--- config.mk ---
export PLATFORM = ihp-sg13g2
export DESIGN_NAME = fmdll_dly_ctrl_flat
export DESIGN_NICKNAME = d
export VERILOG_FILES = /design/src/rtl/fmdll_pkg.sv /design/src/rtl/fmdll_dly_ctrl_if.sv /design/src/rtl/fmdll_lock_mon.sv /design/src/rtl/fmdll_dly_ctrl.sv /design/src/flat_wrapper.sv
export SDC_FILE = /design/constraint.sdc
export NUM_CORES = 1
export LEC_CHECK = 0
export BUFFER_PORTS_ARGS = -buffer_cell sg13g2_buf_2
export CELL_PAD_IN_SITES_DETAIL_PLACEMENT = 1
export CELL_PAD_IN_SITES_GLOBAL_PLACEMENT = 2
export CORE_MARGIN = 20
export CORE_UTILIZATION = 40
export DETAILED_ROUTE_END_ITERATION = 7
export GPL_ROUTABILITY_DRIVEN = 0
export PLACE_DENSITY_LB_ADDON = 0.1
export SYNTH_ARGS = -nofsm -noshare
export SYNTH_HDL_FRONTEND = slang
export SYNTH_HIERARCHICAL = 1
export SYNTH_SLANG_ARGS = --single-unit
--- constraint.sdc ---
create_clock -name CLK_exit -period 3.68 [get_ports CLK_exit]
set_input_delay 0.368 -clock CLK_exit [delete_from_list [all_inputs] [get_ports CLK_exit]]
set_output_delay 0.368 -clock CLK_exit [all_outputs]
set_load 0.01 [all_outputs]
--- src/rtl/fmdll_pkg.sv ---
// Shared types for the FMDLL delay-line controller: FSM states, step directions, default code width.
// Pure declarations: no logic, no latency, no flow control.
package fmdll_pkg;

  localparam int CODE_W_DEF = 6;

  typedef enum logic [1:0] {
    ST_IDLE,
    ST_SAR,
    ST_TRACK
  } state_e;

  typedef enum logic [1:0] {
    DIR_NONE,
    DIR_UP,
    DIR_DN
  } dir_e;

endpackage

--- src/rtl/fmdll_dly_ctrl_if.sv ---
// Control/status bundle between the delay-line controller (master) and the FMDLL top / phase detector (slave).
// Wires only: no latency; no backpressure, the phase detector decisions are level signals.
interface fmdll_dly_ctrl_if #(
  parameter int CODE_W = fmdll_pkg::CODE_W_DEF
);

  logic              en;
  logic              pd_up;
  logic              pd_dn;
  logic [CODE_W-1:0] dly_code;
  logic              locked;
  logic              sat;
  logic              busy;

  modport master (
    input  en,
    input  pd_up,
    input  pd_dn,
    output dly_code,
    output locked,
    output sat,
    output busy
  );

  modport slave (
    output en,
    output pd_up,
    output pd_dn,
    input  dly_code,
    input  locked,
    input  sat,
    input  busy
  );

endinterface

--- src/rtl/fmdll_lock_mon.sv ---
// Lock monitor: counts quiet tracking windows (holds or reversals) and flags lock at LOCK_CNT.
// Latency: locked updates on the window-end edge; no backpressure, evaluated once per strobe.
module fmdll_lock_mon
  import fmdll_pkg::*;
#(
  parameter int LOCK_CNT = 8
) (
  input  logic CLK_exit,
  input  logic rst_n,
  input  logic clr,
  input  logic win_stb,
  input  dir_e step_dir,
  input  logic sat_evt,
  output logic locked
);

  localparam int                CNT_W    = $clog2(LOCK_CNT + 1);
  localparam logic [CNT_W-1:0] LOCK_MAX = CNT_W'(LOCK_CNT);

  logic [CNT_W-1:0] cnt_q, cnt_d, cnt_inc;
  dir_e             prev_q, prev_d;
  logic             locked_q;

  assign cnt_inc = (cnt_q == LOCK_MAX) ? cnt_q : cnt_q + CNT_W'(1);

  // prev_q remembers the last real step; holds and saturated attempts leave it alone
  always_comb begin
    cnt_d  = cnt_q;
    prev_d = prev_q;
    if (clr) begin
      cnt_d  = '0;
      prev_d = DIR_NONE;
    end else if (win_stb) begin
      if (sat_evt) begin
        cnt_d = '0;
      end else if (step_dir == DIR_NONE) begin
        cnt_d = cnt_inc;
      end else begin
        if (step_dir == prev_q) begin
          cnt_d = '0;
        end else if (prev_q != DIR_NONE) begin
          cnt_d = cnt_inc;
        end
        prev_d = step_dir;
      end
    end
  end

  always_ff @(posedge CLK_exit or posedge rst_n) begin
    if (rst_n) begin
      cnt_q    <= '0;
      prev_q   <= DIR_NONE;
      locked_q <= 1'b0;
    end else begin
      cnt_q    <= cnt_d;
      prev_q   <= prev_d;
      locked_q <= (cnt_d == LOCK_MAX);
    end
  end

  assign locked = locked_q;

endmodule

--- src/rtl/fmdll_dly_ctrl.sv ---
// FMDLL delay-code controller: SAR coarse search (FMDLL_SAR_EN) or linear search from mid-code, then +/-1 tracking.
// Latency: code moves once per SETTLE+1 cycle window; no backpressure, en low returns to IDLE next edge.
module fmdll_dly_ctrl
  import fmdll_pkg::*;
#(
  parameter int CODE_W   = CODE_W_DEF,
  parameter int SETTLE   = 3,
  parameter int LOCK_CNT = 8
) (
  input  logic                CLK_exit,
  input  logic                rst_n,
  fmdll_dly_ctrl_if.master    bus
);

  localparam int                 WIN_W    = $clog2(SETTLE + 1);
  localparam logic [WIN_W-1:0]  WIN_LAST = WIN_W'(SETTLE);
  localparam logic [CODE_W-1:0] CODE_MID = CODE_W'(1) << (CODE_W - 1);
  localparam logic [CODE_W-1:0] CODE_MAX = '1;

  state_e            state_q, state_d;
  logic [CODE_W-1:0] code_q, code_d;
  logic [WIN_W-1:0]  win_q, win_d;
  logic              sat_q, sat_d;
  logic              win_end;
  logic              pd_inc, pd_dec;
  dir_e              step_dir;
  logic              sat_evt;
  logic              mon_clr;
  logic              mon_stb;

`ifdef FMDLL_SAR_EN
  localparam int BIT_W = (CODE_W > 1) ? $clog2(CODE_W) : 1;
  logic [BIT_W-1:0] bit_q, bit_d;
`endif

  assign win_end = (win_q == WIN_LAST);
  assign pd_inc  = bus.pd_up & ~bus.pd_dn;
  assign pd_dec  = bus.pd_dn & ~bus.pd_up;

  always_comb begin
    state_d  = state_q;
    code_d   = code_q;
    win_d    = win_q;
    sat_d    = sat_q;
`ifdef FMDLL_SAR_EN
    bit_d    = bit_q;
`endif
    step_dir = DIR_NONE;
    sat_evt  = 1'b0;
    mon_clr  = 1'b0;
    mon_stb  = 1'b0;
    // en low wins over any window end on the same edge: the code is frozen
    if (!bus.en) begin
      state_d = ST_IDLE;
      win_d   = '0;
      mon_clr = 1'b1;
    end else begin
      case (state_q)
        ST_IDLE: begin
          code_d  = CODE_MID;
          sat_d   = 1'b0;
          win_d   = '0;
          mon_clr = 1'b1;
`ifdef FMDLL_SAR_EN
          state_d = ST_SAR;
          bit_d   = BIT_W'(CODE_W - 1);
`else
          state_d = ST_TRACK;
`endif
        end
`ifdef FMDLL_SAR_EN
        ST_SAR: begin
          if (win_end) begin
            win_d = '0;
            if (!pd_inc) begin
              code_d[bit_q] = 1'b0;
            end
            if (bit_q == '0) begin
              state_d = ST_TRACK;
            end else begin
              code_d[bit_q - BIT_W'(1)] = 1'b1;
              bit_d = bit_q - BIT_W'(1);
            end
          end else begin
            win_d = win_q + WIN_W'(1);
          end
        end
`endif
        ST_TRACK: begin
          if (win_end) begin
            win_d   = '0;
            mon_stb = 1'b1;
            if (pd_inc) begin
              if (code_q == CODE_MAX) begin
                sat_evt = 1'b1;
              end else begin
                code_d   = code_q + CODE_W'(1);
                step_dir = DIR_UP;
              end
            end else if (pd_dec) begin
              if (code_q == '0) begin
                sat_evt = 1'b1;
              end else begin
                code_d   = code_q - CODE_W'(1);
                step_dir = DIR_DN;
              end
            end
            if (sat_evt) begin
              sat_d = 1'b1;
            end
          end else begin
            win_d = win_q + WIN_W'(1);
          end
        end
        default: begin
          state_d = ST_IDLE;
          win_d   = '0;
        end
      endcase
    end
  end

  always_ff @(posedge CLK_exit or posedge rst_n) begin
    if (rst_n) begin
      state_q <= ST_IDLE;
      code_q  <= '0;
      win_q   <= '0;
      sat_q   <= 1'b0;
`ifdef FMDLL_SAR_EN
      bit_q   <= '0;
`endif
    end else begin
      state_q <= state_d;
      code_q  <= code_d;
      win_q   <= win_d;
      sat_q   <= sat_d;
`ifdef FMDLL_SAR_EN
      bit_q   <= bit_d;
`endif
    end
  end

  fmdll_lock_mon #(
    .LOCK_CNT (LOCK_CNT)
  ) u_lock_mon (
    .CLK_exit (CLK_exit),
    .rst_n    (rst_n),
    .clr      (mon_clr),
    .win_stb  (mon_stb),
    .step_dir (step_dir),
    .sat_evt  (sat_evt),
    .locked   (bus.locked)
  );

  assign bus.dly_code = code_q;
  assign bus.sat      = sat_q;
  assign bus.busy     = (state_q != ST_IDLE);

endmodule

--- src/flat_wrapper.sv ---
// flat-port wrapper written by rule: the top's interface ports become plain ports
module fmdll_dly_ctrl_flat import fmdll_pkg::*;
#(
  parameter int CODE_W   = CODE_W_DEF,
  parameter int SETTLE   = 3,
  parameter int LOCK_CNT = 8
)
  (CLK_exit, rst_n, bus_en, bus_pd_up, bus_pd_dn, bus_dly_code, bus_locked, bus_sat, bus_busy);
  fmdll_dly_ctrl_if #(.CODE_W(CODE_W)) bus_i ();
  input  logic CLK_exit;
  input  logic rst_n;
  input wire logic [$bits(bus_i.en)-1:0] bus_en;
  input wire logic [$bits(bus_i.pd_up)-1:0] bus_pd_up;
  input wire logic [$bits(bus_i.pd_dn)-1:0] bus_pd_dn;
  output wire logic [$bits(bus_i.dly_code)-1:0] bus_dly_code;
  output wire logic [$bits(bus_i.locked)-1:0] bus_locked;
  output wire logic [$bits(bus_i.sat)-1:0] bus_sat;
  output wire logic [$bits(bus_i.busy)-1:0] bus_busy;
  assign bus_i.en = bus_en;
  assign bus_i.pd_up = bus_pd_up;
  assign bus_i.pd_dn = bus_pd_dn;
  assign bus_dly_code = bus_i.dly_code;
  assign bus_locked = bus_i.locked;
  assign bus_sat = bus_i.sat;
  assign bus_busy = bus_i.busy;
  fmdll_dly_ctrl #(.CODE_W(CODE_W), .SETTLE(SETTLE), .LOCK_CNT(LOCK_CNT)) u_core (.CLK_exit(CLK_exit), .rst_n(rst_n), .bus(bus_i));
endmodule
After elaboration in Yosys (flattened, before gate mapping) --
Index checks and enable logic that the tools add are counted.
Word-level totals: bits in registers 18, logic and storage cells 86
Cells by class: eq/ne operators 14, bitwise gates (word level) 4, add/subtract/negate cells 4, reductions and logical operators 10, muxes and demuxes 47
Operator list (count):
- 6-bit 2-to-1 mux | 5
- 2-bit 2-to-1 mux | 14
- 4-bit 2-to-1 mux | 7
- 1-bit 2-to-1 mux | 18
- 6-bit case mux with 2 select lines | 1
- 4-bit equality test, second input constant | 2
- 2-bit nonzero test | 4
- 6-bit by 1-bit adder with 6-bit output, second input constant | 1
- 6-bit equality test, second input constant | 1
- 6-bit logical NOT | 1
- 2-bit inequality test, second input constant | 3
- 6-bit AND reduction | 1
- 6-bit by 1-bit subtractor with 6-bit output, second input constant | 1
- 4-bit by 1-bit adder with 4-bit output, second input constant | 1
- 2-bit equality test, second input constant | 2
- 2-bit logical NOT | 2
- 2-bit by 1-bit inequality test with 1-bit output, second input constant | 2
- 2-bit case mux with 2 select lines | 1
- 4-bit AND reduction | 1
- 3-bit by 1-bit inequality test with 1-bit output, second input constant | 1
- 3-bit by 2-bit inequality test with 1-bit output, second input constant | 1
- 3-bit inequality test, second input constant | 1
- 3-bit AND reduction | 1
- 2-bit by 1-bit adder with 2-bit output, second input constant | 1
- 4 further kinds | 6

Depth between registers and ports, before layout --
Gate-level depths: netlist (run 1).
depth in word-level cells 14, mapped depth 10, depth with buffers taken out 9

By module --
The synthesis (run 1) kept the hierarchy.
Modules (own cells, without submodules):
- fmdll_dly_ctrl | area each 1264.6 um2, sequential area each 489.9 um2, cells each 83, instances 1
- fmdll_lock_mon | area each 800.1 um2, sequential area each 342.9 um2, cells each 57, instances 1

Least setup slack after synthesis (run 1) --
No wires, ideal clock.
path type input port to flip-flop, from in bus_en, to reg u_core.u_lock_mon.locked_q, in the netlist u_core/u_lock_mon/locked, data required time 3541 ps, arrival 1622 ps, setup slack 1919 ps, path buffers 0, stages 8, cell sequence nand3_1 -> or2_1 -> nor3_1 -> nor2_1 -> a221oi_1 -> and3_1 -> a221oi_1 -> nor4_2
On the way: word-level cells in the longest chain between the ends 8
RTL lines:
- start: declaration | RTL line flat_wrapper.sv:12 | input wire logic [$bits(bus_i.en)-1:0] bus_en;
- 2-bit 2-to-1 mux (*) | RTL line fmdll_dly_ctrl.sv:53 | if (!bus.en) begin
- via u_core.step_dir[0] | RTL line fmdll_dly_ctrl.sv:26 | dir_e step_dir;
- 2-bit equality test | RTL line fmdll_lock_mon.sv:39 | if (step_dir == prev_q) begin
- 4-bit 2-to-1 mux | RTL line fmdll_lock_mon.sv:39
- 4-bit 2-to-1 mux (*) | RTL line fmdll_lock_mon.sv:36 | end else if (step_dir == DIR_NONE) begin
- 4-bit 2-to-1 mux (*) | RTL line fmdll_lock_mon.sv:34 | if (sat_evt) begin
- 4-bit 2-to-1 mux (*) | RTL line fmdll_lock_mon.sv:33 | end else if (win_stb) begin
- 4-bit 2-to-1 mux (*) | RTL line fmdll_lock_mon.sv:30 | if (clr) begin
- 4-bit equality test (*) | RTL line fmdll_lock_mon.sv:57 | locked_q <= (cnt_d == LOCK_MAX);
- end signal: assignment | RTL line fmdll_lock_mon.sv:57
- end: declaration | RTL line fmdll_lock_mon.sv:22 | logic locked_q;
The timed path passes the listed nets; every way through them passes the cells marked *. A chain may end at the register's enable or synchronous reset.

Worst setup path after layout (run 1) --
Ends and elaborated chain as after synthesis.

==> results.cfg, run 1 <==
[finish]
final_common_cell = dfrbpq_1
nets = 167
final_layout_size_suffix_gt1_share_pct = 14.1
postLayoutCellArea_mm2 = 0.00223
final_cell_mix = dfrbpq_1 (17), nor2_1 (14), inv_1 (13), buf_2 (13), o21ai_1 (13)
fillCellCount = 366
postLayoutCoreUtil_pct = 45.9
area_delta_synth_final_pct = 8.08
insertedDiodeCount = 0

[die]
well_tap_count = 0
top_level_ports = 14
die_height_um = 112
initial_core_util_pct = 42.4
die-area_mm2 = 0.0125
die_w_um = 112
fp-row-count = 18
core-area_mm2 = 0.00487

[synthesis]
synth_mux_area_share_pct = 1.76
synth_xor_xnor_area_share_pct = 4.22
synthSimpleGateAreaFrac_pct = 31.9
synth_area_mm2 = 0.00206
synth_area_per_cell_um2 = 14.7
synthCells = 140
ys_ff_latch = 17
yosysSeqAreaShare_pct = 40.3
ys_warn_count = 5
synth_flop_cell = dfrbpq_1
synth-compound-area-share_pct = 15.1
syn_nets = 145
synthDistinctLibCells = 28
synth_comb_area_leader = simple AND/OR/NAND/NOR gates

[timing]
max_freq_ghz = 0.495
finalWorstSetupSlack_ps = 1660
tns_ps = 0
fin_crit_sh_pct = 54.9
finalCriticalPeriod_ps = 2020
setup_viol = 0
finalHoldViolations = 0
rsz0062_at_grt = false
skew_ps = 5.35
fin_hold_ws_ps = 288
relSlewSlack_pct = 80.4
drv_fanout = 0
worst_pin_slew_ps = 493
drv_slew = 0

[grt]
grt_use_total_pct = 5.05
antenna_found_initial = 0
grt_max_degree = 9
grt_pass1_vias = 1152
grt.overflow.total = 0
grt_pass1_wl_mm = 6.99

[drt]
wl_metal4_um = 49
firstDrtPassIters = 4
first_iter_violations = 46
wl_metal2_mm = 2.18
route.detailed.drc = 0
wl_mm = 4.29
metal3_length_mm = 2.06
vias = 1067
ant_nets = 0
viasPerCell = 6.55
wl_per_cell_um = 26.3

[cts]
clk_pin_slew_worst_paths_ps = 40
insertion_delay_ps = 190
postCtsSetupBuffers = 0
clock-sinks = 17
htreeDepth = 2
hold_buffers = 0
root_buffer = buf_4
cts_tree = built
cts_made_buffers = 5
ctsResizeCount = 0
cts_buffer_depth = 2

[worst_setup_path]
critical_path_class = primary input to flip-flop
worstPathCellList = buf_2, nand3_1, or2_1, nor3_1, nor2_1, a221oi_1, and3_1, a221oi_1, nor4_2
endpoint_kind = flip-flop
r2r_cells = 8
worstSetupEndpoint = u_core/u_lock_mon/locked$_DFF_PP0_
reg2reg_slack_ps = 1670
cpPeakStageDelay_ps = 440
cpLargestDelayFamily = simple AND/OR/NAND/NOR gates
path_depth = 9
timing.rr.start = u_core/win_q[0]$_DFF_PP0_
startpoint_type = primary input
worst_path_most_repeated_cell = a221oi_1
crit_buf_inv = 1
rr_endpoint = u_core/u_lock_mon/locked$_DFF_PP0_
crit_path_start = bus_en
slowest_stage = a221oi_1
critPathRequiredTime_ps = 3730
crit_arrival_ps = 2070
cp_max_fo = 7

[power]
p_leak_nw = 154
p_per_area_mw_per_mm2 = 182
peakVddDrop_v = 0.00182

[hold_path]
hold_path_class = flip-flop to flip-flop

[placement]
pre_cts_ws_ps = 1490
io_buffers = 13
dp_hpwl_mm = 3.23
placed_area_mm2 = 0.00214

[job]
drv_cap = 0

[status]
outcome = completed
logic make-up after synthesis:
group,after synthesis
AO/OA/AOI/OAI,30
buffers and inverters,14
flip-flops,17
XOR/XNOR,6
AND/OR/NAND/NOR,71
multiplexers,2
metal layers:
layer	share of wire, %	track usage, %	vias to the layer above
Metal2	51	12.3	511
Metal4	1.1	0	0
Metal5	0	0	-
Metal1	-	-	544
Metal3	48	8.40	12
flip-flops by register name, indices dropped and copies added (netlist names):
name	count
u_core/bus.dly_code	6
u_core/u_lock_mon/cnt_q	4
u_core/u_lock_mon/prev_q	2
u_core/win_q	2
u_core/bus.sat	1
u_core/state_q	1
u_core/u_lock_mon/locked	1
metrics by stage:
stage / std cells / total power [mW]
finish: 163 / 0.406
global route: 163 / 0.421
CTS: 163 / 0.409
detailed placement: 155 / 0.308
global placement: 155 / 0.306
floorplan: 140 / 0.299
worst register-to-register path, stage delays in order, from the launching register on:
cell	delay (ps)
dfrbpq_1	210
nand3_1	250
or2_1	200
nor3_1	270
nor2_1	100
a221oi_1	440
and3_1	220
a221oi_1	70
nor4_2	120
layout make-up:
| class | count | area, um2 | share of cell area (%) |
|---|---|---|---|
| Timing Repair Buffer | 19 | 161 | 7.24 |
| Sequential cell | 17 | 833 | 37.3 |
| Clock inverter | 3 | 16.3 | 0.732 |
| Inverter | 10 | 54.4 | 2.44 |
| Clock buffer | 5 | 72.6 | 3.25 |
| Multi-Input combinational cell | 109 | 1090 | 49.0 |
cells in the mapped netlist, types with 5 or more instances:
library cell	instances	area (um2)
inv_1	10	54.4
and2_1	5	45.4
nand3_1	8	72.6
xnor2_1	6	87.1
nor3_1	7	63.5
nand2b_1	8	72.6
a21oi_1	9	81.6
dfrbpq_1	17	833
o21ai_1	13	118
nor2_1	14	102
a221oi_1	7	102
nand2_1	10	72.6
worst min path at each step:
stage / startpoint / to / slack [ps] / cells past startpoint
after floorplan: u_core/win_q[0]$_DFF_PP0_ / u_core/win_q[0]$_DFF_PP0_ / 260 / 1
final: u_core/win_q[0]$_DFF_PP0_ / u_core/win_q[0]$_DFF_PP0_ / 290 / 1
after global routing: u_core/win_q[0]$_DFF_PP0_ / u_core/win_q[0]$_DFF_PP0_ / 310 / 1
after detailed placement: u_core/win_q[0]$_DFF_PP0_ / u_core/win_q[0]$_DFF_PP0_ / 280 / 1
after global placement: u_core/win_q[0]$_DFF_PP0_ / u_core/win_q[0]$_DFF_PP0_ / 270 / 1
after CTS: u_core/win_q[0]$_DFF_PP0_ / u_core/win_q[0]$_DFF_PP0_ / 290 / 1
where the power goes:
group / switching [mW] / internal [mW]
clock network: 0.0488 / 0.0524
registers: 0.00671 / 0.256
logic: 0.0239 / 0.0175
Note: power is estimated with default switching activity, not from simulation.
==> run 2: changes to the inputs <==
--- a/config.mk
+++ b/config.mk
@@ -9,7 +9,7 @@
 export CELL_PAD_IN_SITES_DETAIL_PLACEMENT = 1
 export CELL_PAD_IN_SITES_GLOBAL_PLACEMENT = 2
 export CORE_MARGIN = 20
-export CORE_UTILIZATION = 40
+export CORE_UTILIZATION = 34
 export DETAILED_ROUTE_END_ITERATION = 7
 export GPL_ROUTABILITY_DRIVEN = 0
 export PLACE_DENSITY_LB_ADDON = 0.1
==> constraint.sdc (replaced) <==
create_clock -name CLK_exit -period 1.7 [get_ports CLK_exit]
set_input_delay 0.17 -clock CLK_exit [delete_from_list [all_inputs] [get_ports CLK_exit]]
set_output_delay 0.17 -clock CLK_exit [all_outputs]
set_load 0.01 [all_outputs]
==> run 2 against run 1 <==
Against the previous run:
- sequential power up 120%
- final area up 3.7%
- clock-buffer cell count stayed put
- utilization is 4.4 points lower
- die area increased by 11%
- worst hold slack lost 65 ps
- wire length rose by 5.4%
- worst setup slack got worse by 1500 ps
- clock power increased by 110%
- critical path type is now flip-flop to flip-flop
- highest routed layer unchanged
==> results.cfg, run 2 (same netlist as run 1, synthesis figures left out) <==
[finish]
area_delta_synth_final_pct = 12.0
nets = 176
final_layout_size_suffix_gt1_share_pct = 16.9
final-seq-area_um2 = 838
postLayoutCellArea_mm2 = 0.00231
final_cell_mix = buf_2 (14), buf_1 (14), nor2_1 (14), dfrbpq_1 (14)
multi_input_area_mm2 = 0.00110
fillCellCount = 419
insertedDiodeCount = 0
largest_reg_flops = 6

[drt]
wl_mm = 4.52
vias = 1066
first_iter_violations = 61
viasPerCell = 6.20
route.detailed.drc = 0
ant_nets = 0
firstDrtPassIters = 4
wl_per_cell_um = 26.3

[power]
p_per_area_mw_per_mm2 = 380
p_total_mw = 0.879
peakVddDrop_v = 0.00319
p_leak_nw = 194

[timing]
setup_viol = 0
tns_ps = 0
skew_ps = 3.49
worst_pin_slew_ps = 257
finalCriticalPeriod_ps = 1580
max_freq_ghz = 0.632
drv_fanout = 0
fin_crit_sh_pct = 93.0
relSlewSlack_pct = 89.7
drv_slew = 0
rsz0062_at_grt = false
finalHoldViolations = 0
fin_hold_ws_ps = 223

[worst_setup_path]
endpoint_kind = flip-flop
cp_max_fo = 6
startpoint_type = flip-flop
critPathRequiredTime_ps = 1750
crit_arrival_ps = 1630
critical_path_class = flip-flop to flip-flop

[cts]
cts_buffer_depth = 2
clock-sinks = 17
htreeDepth = 2
clk_pin_slew_worst_paths_ps = 40
root_buffer = buf_4
cts_tree = built
hold_buffers = 0
cts_made_buffers = 5
insertion_delay_ps = 190

[placement]
dp_hpwl_mm = 3.58
placed_area_mm2 = 0.00219
io_buffers = 13

[die]
die_height_um = 118
die_w_um = 118
fp-row-count = 19
die-area_mm2 = 0.0139
initial_core_util_pct = 37.0
core-area_mm2 = 0.00558
top_level_ports = 14
well_tap_count = 0

[grt]
grt_pass1_vias = 1139
antenna_found_initial = 0
grt_max_degree = 9
grt.overflow.total = 0
grt_use_total_pct = 4.55
grt_pass1_wl_mm = 7.16

[status]
outcome = completed

[hold_path]
hold_path_class = primary input to asynchronous set/reset pin

[job]
drv_cap = 0
## run 2: cell count changes in the layout (fill, tap and decap cells not counted)
cell | previous run | this run
and2_2 | 0 | 1
buf_1 | 6 | 14
nor3_1 | 7 | 6
dfrbpq_2 | 0 | 3
and2_1 | 5 | 4
buf_2 | 13 | 14
nor3_2 | 0 | 1
dfrbpq_1 | 17 | 14
## run 2: what timing repair did
item | CTS | global route
endpoints found under the setup margin | 0 | 5
resized for setup | 0 | 6
setup buffers | 0 | 2
## run 2: where the power goes
part	internal, mW	switching (mW)
registers	0.557	0.0127
clock network	0.113	0.101
logic	0.0397	0.0549
total	0.710	0.169
## run 2: area by class of cell
class / count / area share [%]
clock buffer: 5 / 3.14
clock inverter: 3 / 0.706
inverter: 10 / 2.35
multi-input combinational: 109 / 47.7
sequential: 17 / 36.2
timing repair buffer: 28 / 9.88
## run 2: worst paths after layout
check                                                    from                                  to  slack, ps  cells after the start
max in group asynchronous                               rst_n           u_core/win_q[0]$_DFF_PP0_       1180                      3
max reg2reg                u_core/bus.dly_code[2]$_DFFE_PP0P_  u_core/u_lock_mon/locked$_DFF_PP0_        120                     10
min                                                     rst_n  u_core/bus.dly_code[0]$_DFFE_PP0P_        220                      2
min in group CLK_exit                                  bus_en       u_core/state_q[1]$_DFFE_PP0P_        250                      2
max                        u_core/bus.dly_code[2]$_DFFE_PP0P_  u_core/u_lock_mon/locked$_DFF_PP0_        120                     10
min reg2reg                         u_core/win_q[0]$_DFF_PP0_           u_core/win_q[0]$_DFF_PP0_        290                      1
## run 2: per-stage QoR
step / worst slack [ps] / instances / utilization [%]
3_5_place_dp: 74.9 / 162 / 39.3
5_1_grt: 6.68 / 172 / 41.4
4_1_cts: 71.6 / 170 / 40.9
2_1_floorplan: 110 / 140 / -
3_3_place_gp: 135 / 162 / 39.3
6_report: 119 / 172 / 41.4
## run 2: per-layer routing
layer | routed length (um) | part of all wire [%] | GRT usage, %
Metal5 | 0 | 0 | 0
Metal3 | 1600 | 35 | 5.70
Metal4 | 26 | 0.58 | 0
Metal2 | 2890 | 64 | 13.5
## run 2: critical path, cell delays in order, from the launching register on
cell	delay [ps]
dfrbpq_1	240
nand3_1	140
or3_2	190
a21oi_1	120
and2_1	130
nand2b_1	90
a221oi_1	60
buf_2	130
a21oi_1	120
nor2_1	90
nor4_2	140
==> run 3: changes to the inputs <==
--- a/config.mk
+++ b/config.mk
@@ -5,11 +5,12 @@
 export SDC_FILE = /design/constraint.sdc
 export NUM_CORES = 1
 export LEC_CHECK = 0
+export ABC_AREA = 1
 export BUFFER_PORTS_ARGS = -buffer_cell sg13g2_buf_2
 export CELL_PAD_IN_SITES_DETAIL_PLACEMENT = 1
 export CELL_PAD_IN_SITES_GLOBAL_PLACEMENT = 2
 export CORE_MARGIN = 20
-export CORE_UTILIZATION = 34
+export CORE_UTILIZATION = 33
 export DETAILED_ROUTE_END_ITERATION = 7
 export GPL_ROUTABILITY_DRIVEN = 0
 export PLACE_DENSITY_LB_ADDON = 0.1
==> run 3 against run 2 <==
Against the previous run:
- via count rose by 1.7%
- final area rose by 2.3%
- first-iteration DRC count fell by 64%
- combinational power fell by 14%
- wire length fell by 3.9%
- clock power rose by 6%
- utilization fell by 2.4 points
- maximum frequency rose by 9.1%
- non-clock buffer count fell by 9
- synthesized area rose by 4.0%
- critical path type unchanged
- largest power group unchanged
==> results.cfg, run 3 <==
[power]
switching_share_pct = 19.9
p_comb_share_pct = 9.4
p_switching_mw = 0.173
peakVddDrop_v = 0.00343
clockPowerShare_pct = 26.2
seq_power_share_pct = 64.4
internal_power_mw = 0.696
p_leak_nw = 218
p_total_mw = 0.869
p_per_area_mw_per_mm2 = 368

[cts]
postCtsSetupBuffers = 0
cts_tree = built
clk_pin_slew_worst_paths_ps = 40
cts_made_buffers = 5
cts_buffer_depth = 2
insertion_delay_ps = 190
hold_buffers = 0
ctsResizeCount = 0
root_buffer = buf_4
clock-sinks = 17
htreeDepth = 2

[timing]
drv_slew = 0
relSlewSlack_pct = 90.3
rsz0062_at_grt = false
skew_ps = 7.68
fin_crit_sh_pct = 85.3
max_freq_ghz = 0.690
tns_ps = 0
fin_hold_ws_ps = 85.6
worst_pin_slew_ps = 244
setup_viol = 0
finalCriticalPeriod_ps = 1450
drv_fanout = 0
finalHoldViolations = 0
finalWorstSetupSlack_ps = 251

[synthesis]
synth.most_common_cell = nand2_1
synth_common_cells = nand2_1 (34), inv_1 (21), nand3_1 (19), dfrbpq_1 (17), nor2_1 (13)
ys_warn_count = 5
synth_flop_cell = dfrbpq_1
yosysSeqAreaShare_pct = 38.8
synthCells = 166
synth_area_mm2 = 0.00215
synth_top_area_share_pct = 38.8
synthDistinctLibCells = 27
synth_area_per_cell_um2 = 12.9
syn_nets = 171
ys_ff_latch = 17
synthTopCellsByArea = dfrbpq_1 (39%), nand2_1 (11%), nand3_1 (8.0%), nand2_2 (6.1%), inv_1 (5.3%)
synth.largest_area_cell = dfrbpq_1

[finish]
final_cell_mix = nand2_1 (34), inv_1 (24), nand3_1 (19), dfrbpq_1 (17)
final-seq-area_um2 = 833
fillCellCount = 474
insertedDiodeCount = 0
final_common_cell = nand2_1
final_layout_size_suffix_gt1_share_pct = 24.6
largest_reg_flops = 6
area_delta_synth_final_pct = 10.2
postLayoutCellArea_mm2 = 0.00237
multi_input_area_mm2 = 0.00110
nets = 195

[worst_setup_path]
crit_arrival_ps = 1510
startpoint_type = flip-flop
critical_path_class = flip-flop to flip-flop
worstPathCellList = nand2_1, nor2_1, nand2_2, inv_1, nor4_1, buf_1, inv_8, nand2_2, nand2_2, nand4_1, nand2_2, nand2_1, nand2_1, nand3_1, nor2b_1
slowest_stage = dfrbpq_1
cpPeakStageDelay_ps = 270
endpoint_kind = flip-flop
worst_path_most_repeated_cell = nand2_2
critPathRequiredTime_ps = 1760
cp_max_fo = 8

[grt]
grt_max_degree = 9
antenna_found_initial = 0
grt.overflow.total = 0
grt_pass1_wl_mm = 7.19
grt_pass1_vias = 1183
grt_use_total_pct = 4.58

[drt]
wl_per_cell_um = 22.7
vias = 1084
wl_mm = 4.34
firstDrtPassIters = 4
viasPerCell = 5.68
ant_nets = 0
first_iter_violations = 22
route.detailed.drc = 0

[die]
top_level_ports = 14
core-area_mm2 = 0.00606
die_w_um = 121
fp-row-count = 20
well_tap_count = 0
die-area_mm2 = 0.0146
initial_core_util_pct = 35.4
die_height_um = 121

[hold_path]
hold_path_class = primary input to flip-flop

[job]
drv_cap = 0

[placement]
io_buffers = 13
dp_hpwl_mm = 3.39
pre_cts_ws_ps = 259
placed_area_mm2 = 0.00228

[status]
outcome = completed
## run 3: cell types whose count changed after synthesis, sizes merged, moves of 4 or more
| cell | delta |
|---|---|
| nor2 | +5 |
| nand3 | +11 |
| a221oi | -7 |
| or3 | -5 |
| o21ai | -4 |
| nand2b | -6 |
| and2 | -4 |
| inv | +17 |
| nand2 | +36 |
## run 3: cell families (layout without fill, tap and decap cells)
family / count (synthesis) / in the layout / synth area share [%]
AND/OR/NAND/NOR: 99 / 99 / 40.9
flip-flops: 17 / 17 / 38.8
AO/OA/AOI/OAI: 17 / 17 / 7.78
XOR/XNOR: 4 / 4 / 2.70
buffers and inverters: 29 / 54 / 9.81
## run 3: power by group through the flow
stage	logic, mW	clock network, mW	registers (mW)
after floorplan	0.0566	0	0.567
after global placement	0.0808	0	0.567
after detailed placement	0.0823	0	0.568
after CTS	0.0830	0.240	0.560
after global routing	0.0923	0.259	0.561
final	0.0817	0.227	0.560
## run 3: worst max-delay path: cells and delay by family, from the launching register on
kind	cells	cell delay, ps
buffers and inverters	3	200
and+or+nand+nor	12	840
DFF	1	270
## run 3: final cells by class
cell class                 instances  area share (%)
inverter                          27            7.59
sequential                        17            35.2
multi-input combinational        120            46.6
clock inverter                     3           0.690
timing repair buffer              19            6.83
clock buffer                       5            3.07
## run 3: per-layer routing
| layer | GRT usage, % | part of all wire [%] | wire [um] | vias to the layer above |
|---|---|---|---|---|
| Metal3 | 8.63 | 52 | 2250 | 2 |
| Metal5 | 0 | 0 | 0 | - |
| Metal1 | - | - | - | 583 |
| Metal4 | 0 | 0.55 | 24 | 0 |
| Metal2 | 9.75 | 48 | 2060 | 499 |
## run 3: final timing paths
kind,cells past startpoint,end,slack (ps),startpoint
worst max register to register,15,u_core/u_lock_mon/locked$_DFF_PP0_,250,u_core/bus.dly_code[2]$_DFFE_PP0P_
worst min register to register,1,u_core/win_q[0]$_DFF_PP0_,290,u_core/win_q[0]$_DFF_PP0_
max in group asynchronous,3,u_core/bus.dly_code[5]$_DFFE_PP0P_,1120,rst_n
worst min-delay path,1,u_core/state_q[1]$_DFFE_PP0P_,90,bus_en
min in group asynchronous,2,u_core/win_q[0]$_DFF_PP0_,270,rst_n
worst max-delay path,15,u_core/u_lock_mon/locked$_DFF_PP0_,250,u_core/bus.dly_code[2]$_DFFE_PP0P_
## run 3: through the flow
step | utilization (%) | std cells
5_1_grt | 39.0 | 191
3_3_place_gp | 37.6 | 183
4_1_cts | 39.0 | 191
2_1_floorplan | - | 166
6_report | 39.0 | 191
3_5_place_dp | 37.6 | 183
